--- src/rtl/fre_meas_pkg.sv ---
// Shared types and constants for the frequency measurement controller.
// FSM encoding, BCD digit types, count limit and default thresholds.
package fre_meas_pkg;

  typedef enum logic [1:0] {
    ST_IDLE = 2'd0,
    ST_GATE = 2'd1,
    ST_CONV = 2'd2,
    ST_DONE = 2'd3
  } state_e;

  typedef logic [3:0] bcd_t;

  typedef struct packed {
    bcd_t thou;
    bcd_t hund;
    bcd_t ten;
    bcd_t one;
  } bcd4_t;

  localparam int             COUNT_W     = 14;
  localparam logic [13:0]    MAX_COUNT   = 14'd9999;
  localparam logic [7:0]     TH_HIGH_DEF = 8'd140;
  localparam logic [7:0]     TH_LOW_DEF  = 8'd115;
  localparam logic [7:0]     LVL_MID     = 8'd128;
  localparam int             BCD_STEPS   = 14;

  // Double-dabble correction: a digit of 5 or more overflows once doubled.
  function automatic bcd_t add3(input bcd_t d);
    return (d >= 4'd5) ? (d + 4'd3) : d;
  endfunction

endpackage

--- src/rtl/bin2bcd_seq.sv ---
// Sequential 14-bit binary to 4-digit BCD converter (shift-add-3).
// One bit per cycle: done_o is high during the 14th step after start_i.
module bin2bcd_seq
  import fre_meas_pkg::*;
(
  input  logic               clk,
  input  logic               rst_n,
  input  logic               start_i,
  input  logic [COUNT_W-1:0] bin_i,
  output logic               done_o,
  output bcd4_t              digits_o
);

  localparam logic [3:0] LAST_STEP = 4'(BCD_STEPS - 1);

  logic [COUNT_W-1:0] bin_q, bin_d;
  logic [15:0]        bcd_q, bcd_d;
  logic [3:0]         step_q, step_d;
  logic               run_q, run_d;
  logic [15:0]        adj;

  always_comb begin
    adj    = {add3(bcd_q[15:12]), add3(bcd_q[11:8]), add3(bcd_q[7:4]), add3(bcd_q[3:0])};
    bin_d  = bin_q;
    bcd_d  = bcd_q;
    step_d = step_q;
    run_d  = run_q;
    if (start_i) begin
      bin_d  = bin_i;
      bcd_d  = '0;
      step_d = '0;
      run_d  = 1'b1;
    end else if (run_q) begin
      // Shift the corrected BCD word and the binary remainder as one register.
      bcd_d  = {adj[14:0], bin_q[COUNT_W-1]};
      bin_d  = {bin_q[COUNT_W-2:0], 1'b0};
      step_d = step_q + 4'd1;
      if (step_q == LAST_STEP) begin
        run_d = 1'b0;
      end
    end
  end

  always_ff @(posedge clk or negedge rst_n) begin
    if (!rst_n) begin
      bin_q  <= '0;
      bcd_q  <= '0;
      step_q <= '0;
      run_q  <= 1'b0;
    end else begin
      bin_q  <= bin_d;
      bcd_q  <= bcd_d;
      step_q <= step_d;
      run_q  <= run_d;
    end
  end

  assign done_o   = run_q && (step_q == LAST_STEP);
  assign digits_o = bcd4_t'(bcd_q);

endmodule

--- src/rtl/fre_meas_ctrl.sv ---
// Gated frequency counter: counts rising level crossings of wave_in over a gate window,
// converts to BCD and presents four digits. Define FRE_MEAS_HYST_EN for hysteresis thresholds.
module fre_meas_ctrl
  import fre_meas_pkg::*;
#(
  parameter int         GATE_CYCLES = 50000000,
  parameter logic [7:0] TH_HIGH     = TH_HIGH_DEF,
  parameter logic [7:0] TH_LOW      = TH_LOW_DEF
) (
  input  logic       clk,
  input  logic       rst_n,
  input  logic       start,
  input  logic       cont,
  input  logic [7:0] wave_in,
  output logic       busy,
  output logic       valid,
  output logic       ovf,
  output logic [3:0] fre_rea_thou,
  output logic [3:0] fre_rea_hund,
  output logic [3:0] fre_rea_ten,
  output logic [3:0] fre_rea_one
);

  localparam int            GATE_W    = (GATE_CYCLES > 1) ? $clog2(GATE_CYCLES) : 1;
  localparam logic [GATE_W-1:0] GATE_LAST = GATE_W'(GATE_CYCLES - 1);

  state_e             state_q, state_d;
  logic [GATE_W-1:0]  gate_cnt_q, gate_cnt_d;
  logic [COUNT_W-1:0] count_q, count_d;
  logic               ovf_acc_q, ovf_acc_d;
  logic               lvl_q, lvl_d;
  bcd4_t              digits_q, digits_d;
  logic               ovf_q, ovf_d;
  logic               valid_q, valid_d;
  logic               rise;
  logic               conv_start;
  logic               conv_done;
  bcd4_t              conv_digits;

`ifdef FRE_MEAS_HYST_EN
  always_comb begin
    lvl_d = lvl_q;
    if (wave_in >= TH_HIGH) begin
      lvl_d = 1'b1;
    end else if (wave_in <= TH_LOW) begin
      lvl_d = 1'b0;
    end
  end
`else
  always_comb begin
    lvl_d = (wave_in >= LVL_MID);
  end
`endif

  // An event is the 0->1 level change taking effect at the end of this cycle.
  assign rise = lvl_d & ~lvl_q;

  always_comb begin
    state_d    = state_q;
    gate_cnt_d = gate_cnt_q;
    count_d    = count_q;
    ovf_acc_d  = ovf_acc_q;
    digits_d   = digits_q;
    ovf_d      = ovf_q;
    valid_d    = 1'b0;
    conv_start = 1'b0;
    case (state_q)
      ST_IDLE: begin
        if (start || cont) begin
          state_d    = ST_GATE;
          gate_cnt_d = '0;
          count_d    = '0;
          ovf_acc_d  = 1'b0;
        end
      end
      ST_GATE: begin
        if (rise) begin
          if (count_q == MAX_COUNT) begin
            ovf_acc_d = 1'b1;
          end else begin
            count_d = count_q + 14'd1;
          end
        end
        if (gate_cnt_q == GATE_LAST) begin
          state_d    = ST_CONV;
          conv_start = 1'b1;
        end else begin
          gate_cnt_d = gate_cnt_q + 1'b1;
        end
      end
      ST_CONV: begin
        if (conv_done) begin
          state_d = ST_DONE;
        end
      end
      ST_DONE: begin
        digits_d = conv_digits;
        ovf_d    = ovf_acc_q;
        valid_d  = 1'b1;
        if (cont) begin
          state_d    = ST_GATE;
          gate_cnt_d = '0;
          count_d    = '0;
          ovf_acc_d  = 1'b0;
        end else begin
          state_d = ST_IDLE;
        end
      end
      default: begin
        state_d = ST_IDLE;
      end
    endcase
  end

  always_ff @(posedge clk or negedge rst_n) begin
    if (!rst_n) begin
      state_q    <= ST_IDLE;
      gate_cnt_q <= '0;
      count_q    <= '0;
      ovf_acc_q  <= 1'b0;
      lvl_q      <= 1'b0;
      digits_q   <= '0;
      ovf_q      <= 1'b0;
      valid_q    <= 1'b0;
    end else begin
      state_q    <= state_d;
      gate_cnt_q <= gate_cnt_d;
      count_q    <= count_d;
      ovf_acc_q  <= ovf_acc_d;
      lvl_q      <= lvl_d;
      digits_q   <= digits_d;
      ovf_q      <= ovf_d;
      valid_q    <= valid_d;
    end
  end

  // count_d already includes an event on the final gate cycle.
  bin2bcd_seq u_bin2bcd (
    .clk      (clk),
    .rst_n    (rst_n),
    .start_i  (conv_start),
    .bin_i    (count_d),
    .done_o   (conv_done),
    .digits_o (conv_digits)
  );

  assign busy         = (state_q != ST_IDLE);
  assign valid        = valid_q;
  assign ovf          = ovf_q;
  assign fre_rea_thou = digits_q.thou;
  assign fre_rea_hund = digits_q.hund;
  assign fre_rea_ten  = digits_q.ten;
  assign fre_rea_one  = digits_q.one;

endmodule
--- config.mk ---
export PLATFORM = asap7
export DESIGN_NAME = fre_meas_ctrl
export DESIGN_NICKNAME = d
export VERILOG_FILES = /design/src/rtl/fre_meas_pkg.sv /design/src/rtl/bin2bcd_seq.sv /design/src/rtl/fre_meas_ctrl.sv
export SDC_FILE = /design/constraint.sdc
export NUM_CORES = 1
export LEC_CHECK = 0
export ABC_CLOCK_PERIOD_IN_PS = 300
export BUFFER_PORTS_ARGS = -buffer_cell BUFx3_ASAP7_75t_R
export CORE_ASPECT_RATIO = 0.5
export CORE_MARGIN = 2
export CORE_UTILIZATION = 50
export CORNER = BC
export DETAILED_ROUTE_END_ITERATION = 8
export PLACE_DENSITY_LB_ADDON = 0.3
export SLEW_MARGIN = 0
export SYNTH_ARGS = -nofsm -noshare
export SYNTH_HDL_FRONTEND = slang
export SYNTH_SLANG_ARGS = --single-unit
--- constraint.sdc ---
# times in ps, capacitances in fF
create_clock -name clk -period 300 [get_ports clk]
set_clock_uncertainty 15 [all_clocks]
set_input_delay 30 -clock clk [delete_from_list [all_inputs] [get_ports clk]]
set_output_delay 30 -clock clk [all_outputs]
set_load 2 [all_outputs]
--- asap7_excerpts/config.mk ---
# Excerpt of asap7/config.mk
# The design's config.mk overrides what is set with ?=.
export DONT_USE_CELLS          = *x1p*_ASAP7* *xp*_ASAP7*
export DONT_USE_CELLS          += SDF* ICG*
export IO_PLACER_H             ?= M4
export IO_PLACER_V             ?= M5
export MIN_ROUTING_LAYER       ?= M2
export MIN_CLK_ROUTING_LAYER   ?= M4
export MAX_ROUTING_LAYER       ?= M7
--- asap7_excerpts/tech.lef ---
# Excerpt of asap7/lef/asap7_tech_1x_201209.lef
LAYER M1
  TYPE ROUTING ;
  DIRECTION VERTICAL ;
  PITCH 0.036 ;
  WIDTH 0.018 ;
END M1
LAYER M2
  TYPE ROUTING ;
  DIRECTION HORIZONTAL ;
  WIDTH 0.018 ;
  PITCH 0.045 0.036 ;
END M2
LAYER M3
  TYPE ROUTING ;
  DIRECTION VERTICAL ;
  PITCH 0.036 ;
  WIDTH 0.018 ;
END M3
LAYER M4
  TYPE ROUTING ;
  DIRECTION HORIZONTAL ;
  PITCH 0.048 ;
  WIDTH 0.024 ;
END M4
LAYER M5
  TYPE ROUTING ;
  DIRECTION VERTICAL ;
  PITCH 0.048 ;
  WIDTH 0.024 ;
END M5
LAYER M6
  TYPE ROUTING ;
  DIRECTION HORIZONTAL ;
  PITCH 0.064 ;
  WIDTH 0.032 ;
END M6
LAYER M7
  TYPE ROUTING ;
  DIRECTION VERTICAL ;
  PITCH 0.064 ;
  WIDTH 0.032 ;
  TYPE ROUTING ;
  DIRECTION VERTICAL ;
END M7
# Excerpt of asap7/lef/asap7sc7p5t_28_R_1x_220121a.lef
SITE asap7sc7p5t
  CLASS CORE ;
  SIZE 0.054 BY 0.270 ;
END asap7sc7p5t
--- asap7_excerpts/setRC.tcl ---
# Excerpt of asap7/setRC.tcl
# Resistance in kohm and capacitance in fF, per um of wire. Final timing uses extracted values instead.
set_layer_rc -layer M2 -resistance 4.62311E-02 -capacitance 1.84542E-01
set_layer_rc -layer M3 -resistance 3.63251E-02 -capacitance 1.53955E-01
set_layer_rc -layer M4 -resistance 2.03083E-02 -capacitance 1.89434E-01
set_layer_rc -layer M5 -resistance 1.93005E-02 -capacitance 1.71593E-01
set_layer_rc -layer M6 -resistance 1.18619E-02 -capacitance 1.76146E-01
set_layer_rc -layer M7 -resistance 1.25311E-02 -capacitance 1.47030E-01
set_wire_rc -signal -resistance 3.23151E-02 -capacitance 1.73323E-01
set_wire_rc -clock -resistance 5.13971E-02 -capacitance 1.44549E-01
--- asap7_excerpts/cells.lib ---
/* Excerpt of the cell library that the flow read, with its values unchanged. It holds, for a
   selection of cell families, the type with the most total area after synthesis. It also covers
   part of the worst setup path after synthesis. Some of that path's arcs have their delay table, in
   full. Of an arc's conditions, only those that set its delay on the path are kept. Units and
   nominal conditions, the same in each file, are given once. Other cells, attributes and tables are
   omitted. */
/* asap7/lib/NLDM/asap7sc7p5t_OA_RVT_FF_nldm_211120.lib.gz */
library (asap7sc7p5t_OA_RVT_FF_nldm_211120) {
  delay_model : table_lookup;
  capacitive_load_unit (1,ff);
  leakage_power_unit : "1pW";
  time_unit : "1ps";
  voltage_unit : "1V";
  input_threshold_pct_fall : 50;
  input_threshold_pct_rise : 50;
  nom_temperature : 0;
  nom_voltage : 0.77;
  output_threshold_pct_fall : 50;
  output_threshold_pct_rise : 50;
  slew_lower_threshold_pct_fall : 10;
  slew_lower_threshold_pct_rise : 10;
  slew_upper_threshold_pct_fall : 90;
  slew_upper_threshold_pct_rise : 90;
  operating_conditions (PVT_0P77V_0C) {
    process : 1;
    temperature : 0;
    voltage : 0.77;
  }
  lu_table_template (delay_template_7x7_x1) {
    variable_1 : input_net_transition;
    variable_2 : total_output_net_capacitance;
  }
  cell (OA21x2_ASAP7_75t_R) {
    area : 0.10206;
    leakage_power () {
      value : 118.393;
    }
    pin (Y) {
      direction : output;
      function : "(A1 * B) + (A2 * B)";
      timing () {
        related_pin : "B";
        timing_sense : positive_unate;
        timing_type : combinational;
        when : "(A1 * !A2)";
        cell_rise (delay_template_7x7_x1) {
          index_1 ("5, 10, 20, 40, 80, 160, 320");
          index_2 ("1.44, 2.88, 5.76, 11.52, 23.04, 46.08, 92.16");
          values ( \
            "16.2206, 18.7715, 23.1502, 31.1067, 46.4611, 76.8978, 137.659", \
            "17.1387, 19.688, 24.067, 32.0298, 47.3849, 77.8255, 138.587", \
            "18.9316, 21.4773, 25.8598, 33.8223, 49.1643, 79.6105, 140.368", \
            "21.713, 24.3251, 28.7729, 36.8195, 52.1936, 82.6403, 143.418", \
            "25.7161, 28.3808, 32.8934, 40.9589, 56.4464, 86.9932, 147.727", \
            "31.0501, 33.8855, 38.5195, 46.6284, 62.1785, 92.6434, 153.608", \
            "37.5161, 40.666, 45.6937, 54.1401, 69.7116, 100.244, 161.192" \
          );
        }
      }
    }
    pin (A1) {
      direction : input;
      capacitance : 0.618357;
    }
    pin (A2) {
      direction : input;
      capacitance : 0.64849;
    }
    pin (B) {
      direction : input;
      capacitance : 0.636321;
    }
  }
}
/* asap7/lib/NLDM/asap7sc7p5t_SIMPLE_RVT_FF_nldm_211120.lib.gz */
library (asap7sc7p5t_SIMPLE_RVT_FF_nldm_250407) {
  lu_table_template (delay_template_7x7) {
    variable_1 : input_net_transition;
    variable_2 : total_output_net_capacitance;
  }
  cell (AND5x2_ASAP7_75t_R) {
    area : 0.2916;
    pin (Y) {
      direction : output;
      function : "(A * B * C * D * E)";
      timing () {
        related_pin : "A";
        timing_sense : positive_unate;
        timing_type : combinational;
        cell_rise (delay_template_7x7) {
          index_1 ("5, 10, 20, 40, 80, 160, 320");
          index_2 ("5.76, 11.52, 23.04, 46.08, 92.16, 184.32, 368.64");
          values ( \
            "29.0458, 38.1173, 54.2842, 85.0222, 145.834, 267.294, 510.147", \
            "30.2261, 39.3147, 55.47, 86.2086, 147.019, 268.502, 511.306", \
            "32.7199, 41.7832, 57.9742, 88.7098, 149.524, 271.005, 513.822", \
            "36.6275, 45.8264, 62.0563, 92.8348, 153.659, 275.142, 518.02", \
            "41.5817, 50.7573, 67.3416, 98.3746, 159.261, 280.666, 523.521", \
            "48.779, 57.8008, 74.1066, 105.326, 166.711, 288.158, 531.078", \
            "58.2703, 67.4005, 83.6924, 114.673, 175.896, 298.075, 540.975" \
          );
        }
      }
    }
    pin (A) {
      direction : input;
      capacitance : 1.08663;
    }
    pin (B) {
      direction : input;
      capacitance : 1.0386;
    }
    pin (C) {
      direction : input;
      capacitance : 1.07039;
    }
    pin (D) {
      direction : input;
      capacitance : 1.03709;
    }
    pin (E) {
      direction : input;
      capacitance : 1.02537;
    }
  }
  cell (NAND2x1_ASAP7_75t_R) {
    area : 0.08748;
    cell_leakage_power : 73.0228;
    leakage_power () {
      value : 73.0228;
    }
    pin (Y) {
      direction : output;
      function : "(!A) + (!B)";
    }
    pin (A) {
      direction : input;
      capacitance : 1.07898;
    }
    pin (B) {
      direction : input;
      capacitance : 1.08055;
    }
  }
  cell (NOR2x1_ASAP7_75t_R) {
    area : 0.08748;
    pin (Y) {
      direction : output;
      function : "(!A * !B)";
      timing () {
        related_pin : "B";
        timing_sense : negative_unate;
        timing_type : combinational;
        cell_rise (delay_template_7x7) {
          index_1 ("5, 10, 20, 40, 80, 160, 320");
          index_2 ("0.72, 1.44, 2.88, 5.76, 11.52, 23.04, 46.08");
          values ( \
            "5.97304, 7.93538, 11.7201, 19.1487, 33.8854, 63.3077, 122.093", \
            "7.35075, 9.4301, 13.2457, 20.7021, 35.4657, 64.9064, 123.721", \
            "9.11875, 11.9025, 16.3684, 23.8618, 38.6546, 68.128, 126.977", \
            "11.4874, 15.1058, 20.9371, 30.0901, 45.1159, 74.5354, 133.43", \
            "14.5919, 19.3293, 27.0275, 39.0425, 57.5385, 87.6138, 146.398", \
            "18.7822, 24.9336, 34.8863, 50.7146, 75.1764, 112.421, 172.605", \
            "24.3169, 32.3296, 45.2711, 65.9873, 98.0907, 147.468, 222.148" \
          );
        }
      }
    }
    pin (A) {
      direction : input;
      capacitance : 1.08944;
    }
    pin (B) {
      direction : input;
      capacitance : 1.10419;
    }
  }
}
/* asap7/lib/NLDM/asap7sc7p5t_SEQ_RVT_FF_nldm_220123.lib */
library (asap7sc7p5t_SEQ_RVT_FF_nldm_220123) {
  cell (DFFASRHQNx1_ASAP7_75t_R) {
    area : 0.37908;
    leakage_power () {
      value : 190.671;
    }
    pin (QN) {
      direction : output;
      function : "IQN";
    }
    pin (CLK) {
      direction : input;
      capacitance : 0.503152;
    }
    pin (D) {
      direction : input;
      capacitance : 0.623429;
    }
    pin (RESETN) {
      direction : input;
      capacitance : 0.802909;
    }
    pin (SETN) {
      direction : input;
      capacitance : 1.16446;
    }
    ff (IQN,IQNN) {
      clear : "!SETN";
      clocked_on : "CLK";
      next_state : "!D";
      preset : "!RESETN";
    }
  }
}
# [The excerpt's cells in the synthesized netlist]
[synth_cells_by_type] lib_cell="DFFASRHQNx1" count=97 total_area_um2=36.771
[synth_cells_by_type] lib_cell="NAND2x1" count=52 total_area_um2=4.549
[synth_cells_by_type] lib_cell="OA21x2" count=41 total_area_um2=4.184
[synth_cells_by_type] lib_cell="NOR2x1" count=22 total_area_um2=1.925
[synth_cells_by_type] lib_cell="AND5x2" count=1 total_area_um2=0.292
[synth_cells_by_type] lib_cell="other types (33)" count=371 total_area_um2=36.042
[synth_cells_by_type] lib_cell="total" count=584 total_area_um2=83.762

# [Slew, load and delay along the worst setup path after synthesis]
# No wires, ideal clock.
[synth_launch] path_kind="register to register" launch_clock_arrival_ps=0.0
[synth_path_arcs] lib_cell="DFFASRHQNx1" arc="CLK -> QN" edges="rise -> fall" input_slew_ps=0.0 output_load_fF=4.25 arc_delay_ps=49.8
[synth_path_arcs] lib_cell="OR5x1" arc="E -> Y" edges="fall -> fall" input_slew_ps=33.3 output_load_fF=0.58 arc_delay_ps=34.7
[synth_path_arcs] lib_cell="BUFx2" arc="A -> Y" edges="fall -> fall" input_slew_ps=10.7 output_load_fF=5.59 arc_delay_ps=21.0
[synth_path_arcs] lib_cell="NOR2x1" arc="B -> Y" edges="fall -> rise" input_slew_ps=16.9 output_load_fF=5.46 arc_delay_ps=22.1
[synth_path_arcs] lib_cell="AND5x2" arc="A -> Y" edges="rise -> rise" input_slew_ps=35.6 output_load_fF=3.83 arc_delay_ps=32.7
[synth_path_arcs] lib_cell="BUFx3" arc="A -> Y" edges="rise -> rise" input_slew_ps=19.5 output_load_fF=8.37 arc_delay_ps=22.6
[synth_path_arcs] lib_cell="OA21x2" arc="A1 -> Y" edges="rise -> rise" input_slew_ps=19.9 output_load_fF=0.64 arc_delay_ps=18.7
[synth_path_arcs] lib_cell="OA21x2" arc="B -> Y" edges="rise -> rise" input_slew_ps=6.6 output_load_fF=0.62 arc_delay_ps=15.1
[synth_capture] arrival_time_ps=216.7 required_time_ps=270.4 path_slack_ps=53.6

==> results_dict.tcl <==
set metrics [dict create \
    powerDensity_nw_per_um2 8390 \
    netlist_area_um2 83.8 \
    max-cap-violations 0 \
    num_io_pins 31 \
    seqCellArea_um2 36.8 \
    final_hold_viol_count 0 \
    wl_m4_um 137 \
    worstSetupEndpointType "register" \
    wirelength_um 1570 \
    fin_crit_ps 271 \
    grtUsageTotal 0.0651 \
    port_buffers 23 \
    synth-main-ff-cell "DFFASRHQNx1" \
    hold_ws_ps 3.47 \
    drcViolationCount 0 \
    n_antenna_cell 0 \
    clkTransAtPathRegs_ps 25 \
    leakage_nw 47.1 \
    drive_gt1_frac 0.255 \
    post-route-period-util 0.903 \
    crit_required_ps 331 \
    row_count 33 \
    hpwlAfterDp_um 1090 \
    synth.most_common_cell "DFFASRHQNx1" \
    startpoint "gate_cnt_q[1]" \
    post_drt_wl_per_cell_um 2.04 \
    firstDrtPassIters 4 \
    worstPathArrival_ps 302 \
    reg2regPathDepth 6 \
    fmax_mhz 3690 \
    fillers 880 \
    detail_route.vias_per_cell 7.61 \
    wl_m2_um 639 \
    syn_inst 584 \
    r2r_end "u_bin2bcd.bin_q[2]" \
    ir_drop_mv 2.73 \
    vias 5849 \
    cts_buffers 9 \
    grt_overflow 0 \
    cp_max_fo 16 \
    cts_tree "done" \
    critical_path_class "register to register" \
    syn_to_final_growth_pct 10.5 \
    yosysUniqueCellTypes 38 \
    ctsLongestPathBuffers 2 \
    r2r-start "gate_cnt_q[1]" \
    place.gp.congestion 0.554 \
    initial_utilization 0.515 \
    die_h_um 13.2 \
    synth_common_cells "97 x DFFASRHQNx1, 64 x INVx1, 52 x NAND2x1" \
    post_cts_resized 0 \
    m3_length_um 774 \
    die-area_um2 293 \
    tightest_slew_ps 151 \
    drt_iter0_drc 140 \
    cts-root-buf "BUFx4" \
    ant_nets 0 \
    clk_latency_ps 52 \
    ys_top_cells_by_area "DFFASRHQNx1 44%, NAND2x1 5.4%, OA21x2 5.0%" \
    grt_pass1_wl_um 2580 \
    syn_avg_cell_area_um2 0.143 \
    drv_slew 0 \
    cp-start-kind "register" \
    rsz0062_at_grt "false" \
    fp.dieW_um 22.3 \
    setup_viol 0 \
    grt_max_degree 45 \
    holdCritPathClass "input pin to register" \
    slew_headroom 0.528 \
    synth.ff_latch_count 97 \
    ys_seq_area_frac 0.439 \
    tns_ps 0 \
    status "complete, no violations" \
    nNetsFinal 711 \
    cts.sinks 97 \
    htree_num_levels 3 \
    yosys.area.top_type "DFFASRHQNx1" \
    first_global_vias 5243 \
    core-area_um2 163 \
    synth_warnings 1 \
    async_reset_ff_frac 1.00 \
    synth_top_area_share 0.439 \
    r2r_slack_ps 29 \
    endpoint "u_bin2bcd.bin_q[2]" \
    multi_input_area_um2 41.2 \
]
worst min path at each step:
stage                     startpoint                 end  depth (start not counted)
after floorplan                rst_n          count_q[0]                          0
after global placement    wave_in[7]               lvl_q                          1
after detailed placement  wave_in[7]               lvl_q                          1
after CTS                      rst_n  u_bin2bcd.bin_q[6]                          4
after global routing            cont          state_q[0]                          3
final                           cont          state_q[0]                          3
layout by cell type (no fill, tap or decap), types with 4 or more instances in the layout:
cell type	synthesis	final
NOR3x1	10	10
DFFASRHQNx1	97	97
OA211x2	26	26
AND4x1	7	7
XOR2x2	5	5
INVx1	64	64
AOI21x1	10	10
OR4x1	17	17
BUFx3	8	34
AO21x1	38	38
OA21x2	41	41
AND2x2	16	16
NAND2x1	52	52
BUFx4	0	9
AOI211x1	10	10
OR2x2	11	11
BUFx2	28	10
OR5x1	17	17
AND5x1	4	4
NOR2x1	22	22
OA31x2	6	6
AND3x1	21	21
OAI21x1	13	13
TIEHIx1	1	97
AO31x2	5	5
OR3x1	36	36
layout make-up:
type,count,share of cell area
clock buffers,12,0.0134
clock inverters,3,0.00315
inverters,65,0.0309
multi-input cells,384,0.445
flip-flops and latches,97,0.397
well taps,66,0.0208
tie cells,97,0.0459
repair buffers,45,0.0432
where the power goes:
part / internal [mW] / switching, mW
Combinational: 0.0645 / 0.0754
Clock: 0.103 / 0.168
Sequential: 0.330 / 0.0351
cell families after synthesis:
group | Yosys count | share of synthesized area
xor gates and xnor gates | 8 | 0.0153
and+or+nand+nor | 220 | 0.256
DFF | 97 | 0.439
AOI/OAI and AO/OA | 156 | 0.221
other | 1 | 0.000522
buffers and inverters | 102 | 0.0686
per-stage QoR:
| stage | cells | utilization | power [mW] | setup WS (ps) | cell area [um^2] |
|---|---|---|---|---|---|
| floorplan | 680 | - | 0.483 | 53.6 | 88.0 |
| global placement | 746 | 0.556 | 0.509 | 40.0 | 90.4 |
| detailed placement | 746 | 0.556 | 0.511 | 35.5 | 90.4 |
| CTS | 768 | 0.568 | 0.779 | 30.6 | 92.5 |
| global route | 769 | 0.569 | 0.802 | 23.1 | 92.5 |
| finish | 769 | 0.569 | 0.777 | 29.0 | 92.5 |
layer usage:
layer,vias to the layer above,GRT usage,part of all wire
M6,0,0,0
M4,22,0.0182,0.087
M1,2186,-,-
M3,273,0.128,0.49
M2,3368,0.159,0.41
M7,-,0,0
M5,0,0.0102,0.011
state kept, by name, summed over array words and instances, names as in the netlist:
signal,count
lvl_q,1
ovf,1
fre_rea_hund,4
state_q,2
valid,1
u_bin2bcd.digits_o,16
ovf_acc_q,1
u_bin2bcd.bin_q,14
u_bin2bcd.step_q,4
u_bin2bcd.run_q,1
fre_rea_ten,4
fre_rea_one,4
fre_rea_thou,4
count_q,14
gate_cnt_q,26
critical path, cell delays in order (launching register included):
cell and delay, ps:
DFFASRHQNx1 55, OR5x1 50, NOR2x1 32, AND5x2 50
BUFx3 30, OR2x2 21, OAI21x1 8
repair_timing:
item | in CTS | in global routing
hold buffers | 7 | 1
setup buffers | 0 | 0
endpoints found under the hold margin | 45 | 1
Power figures use the tool's default switching activity.
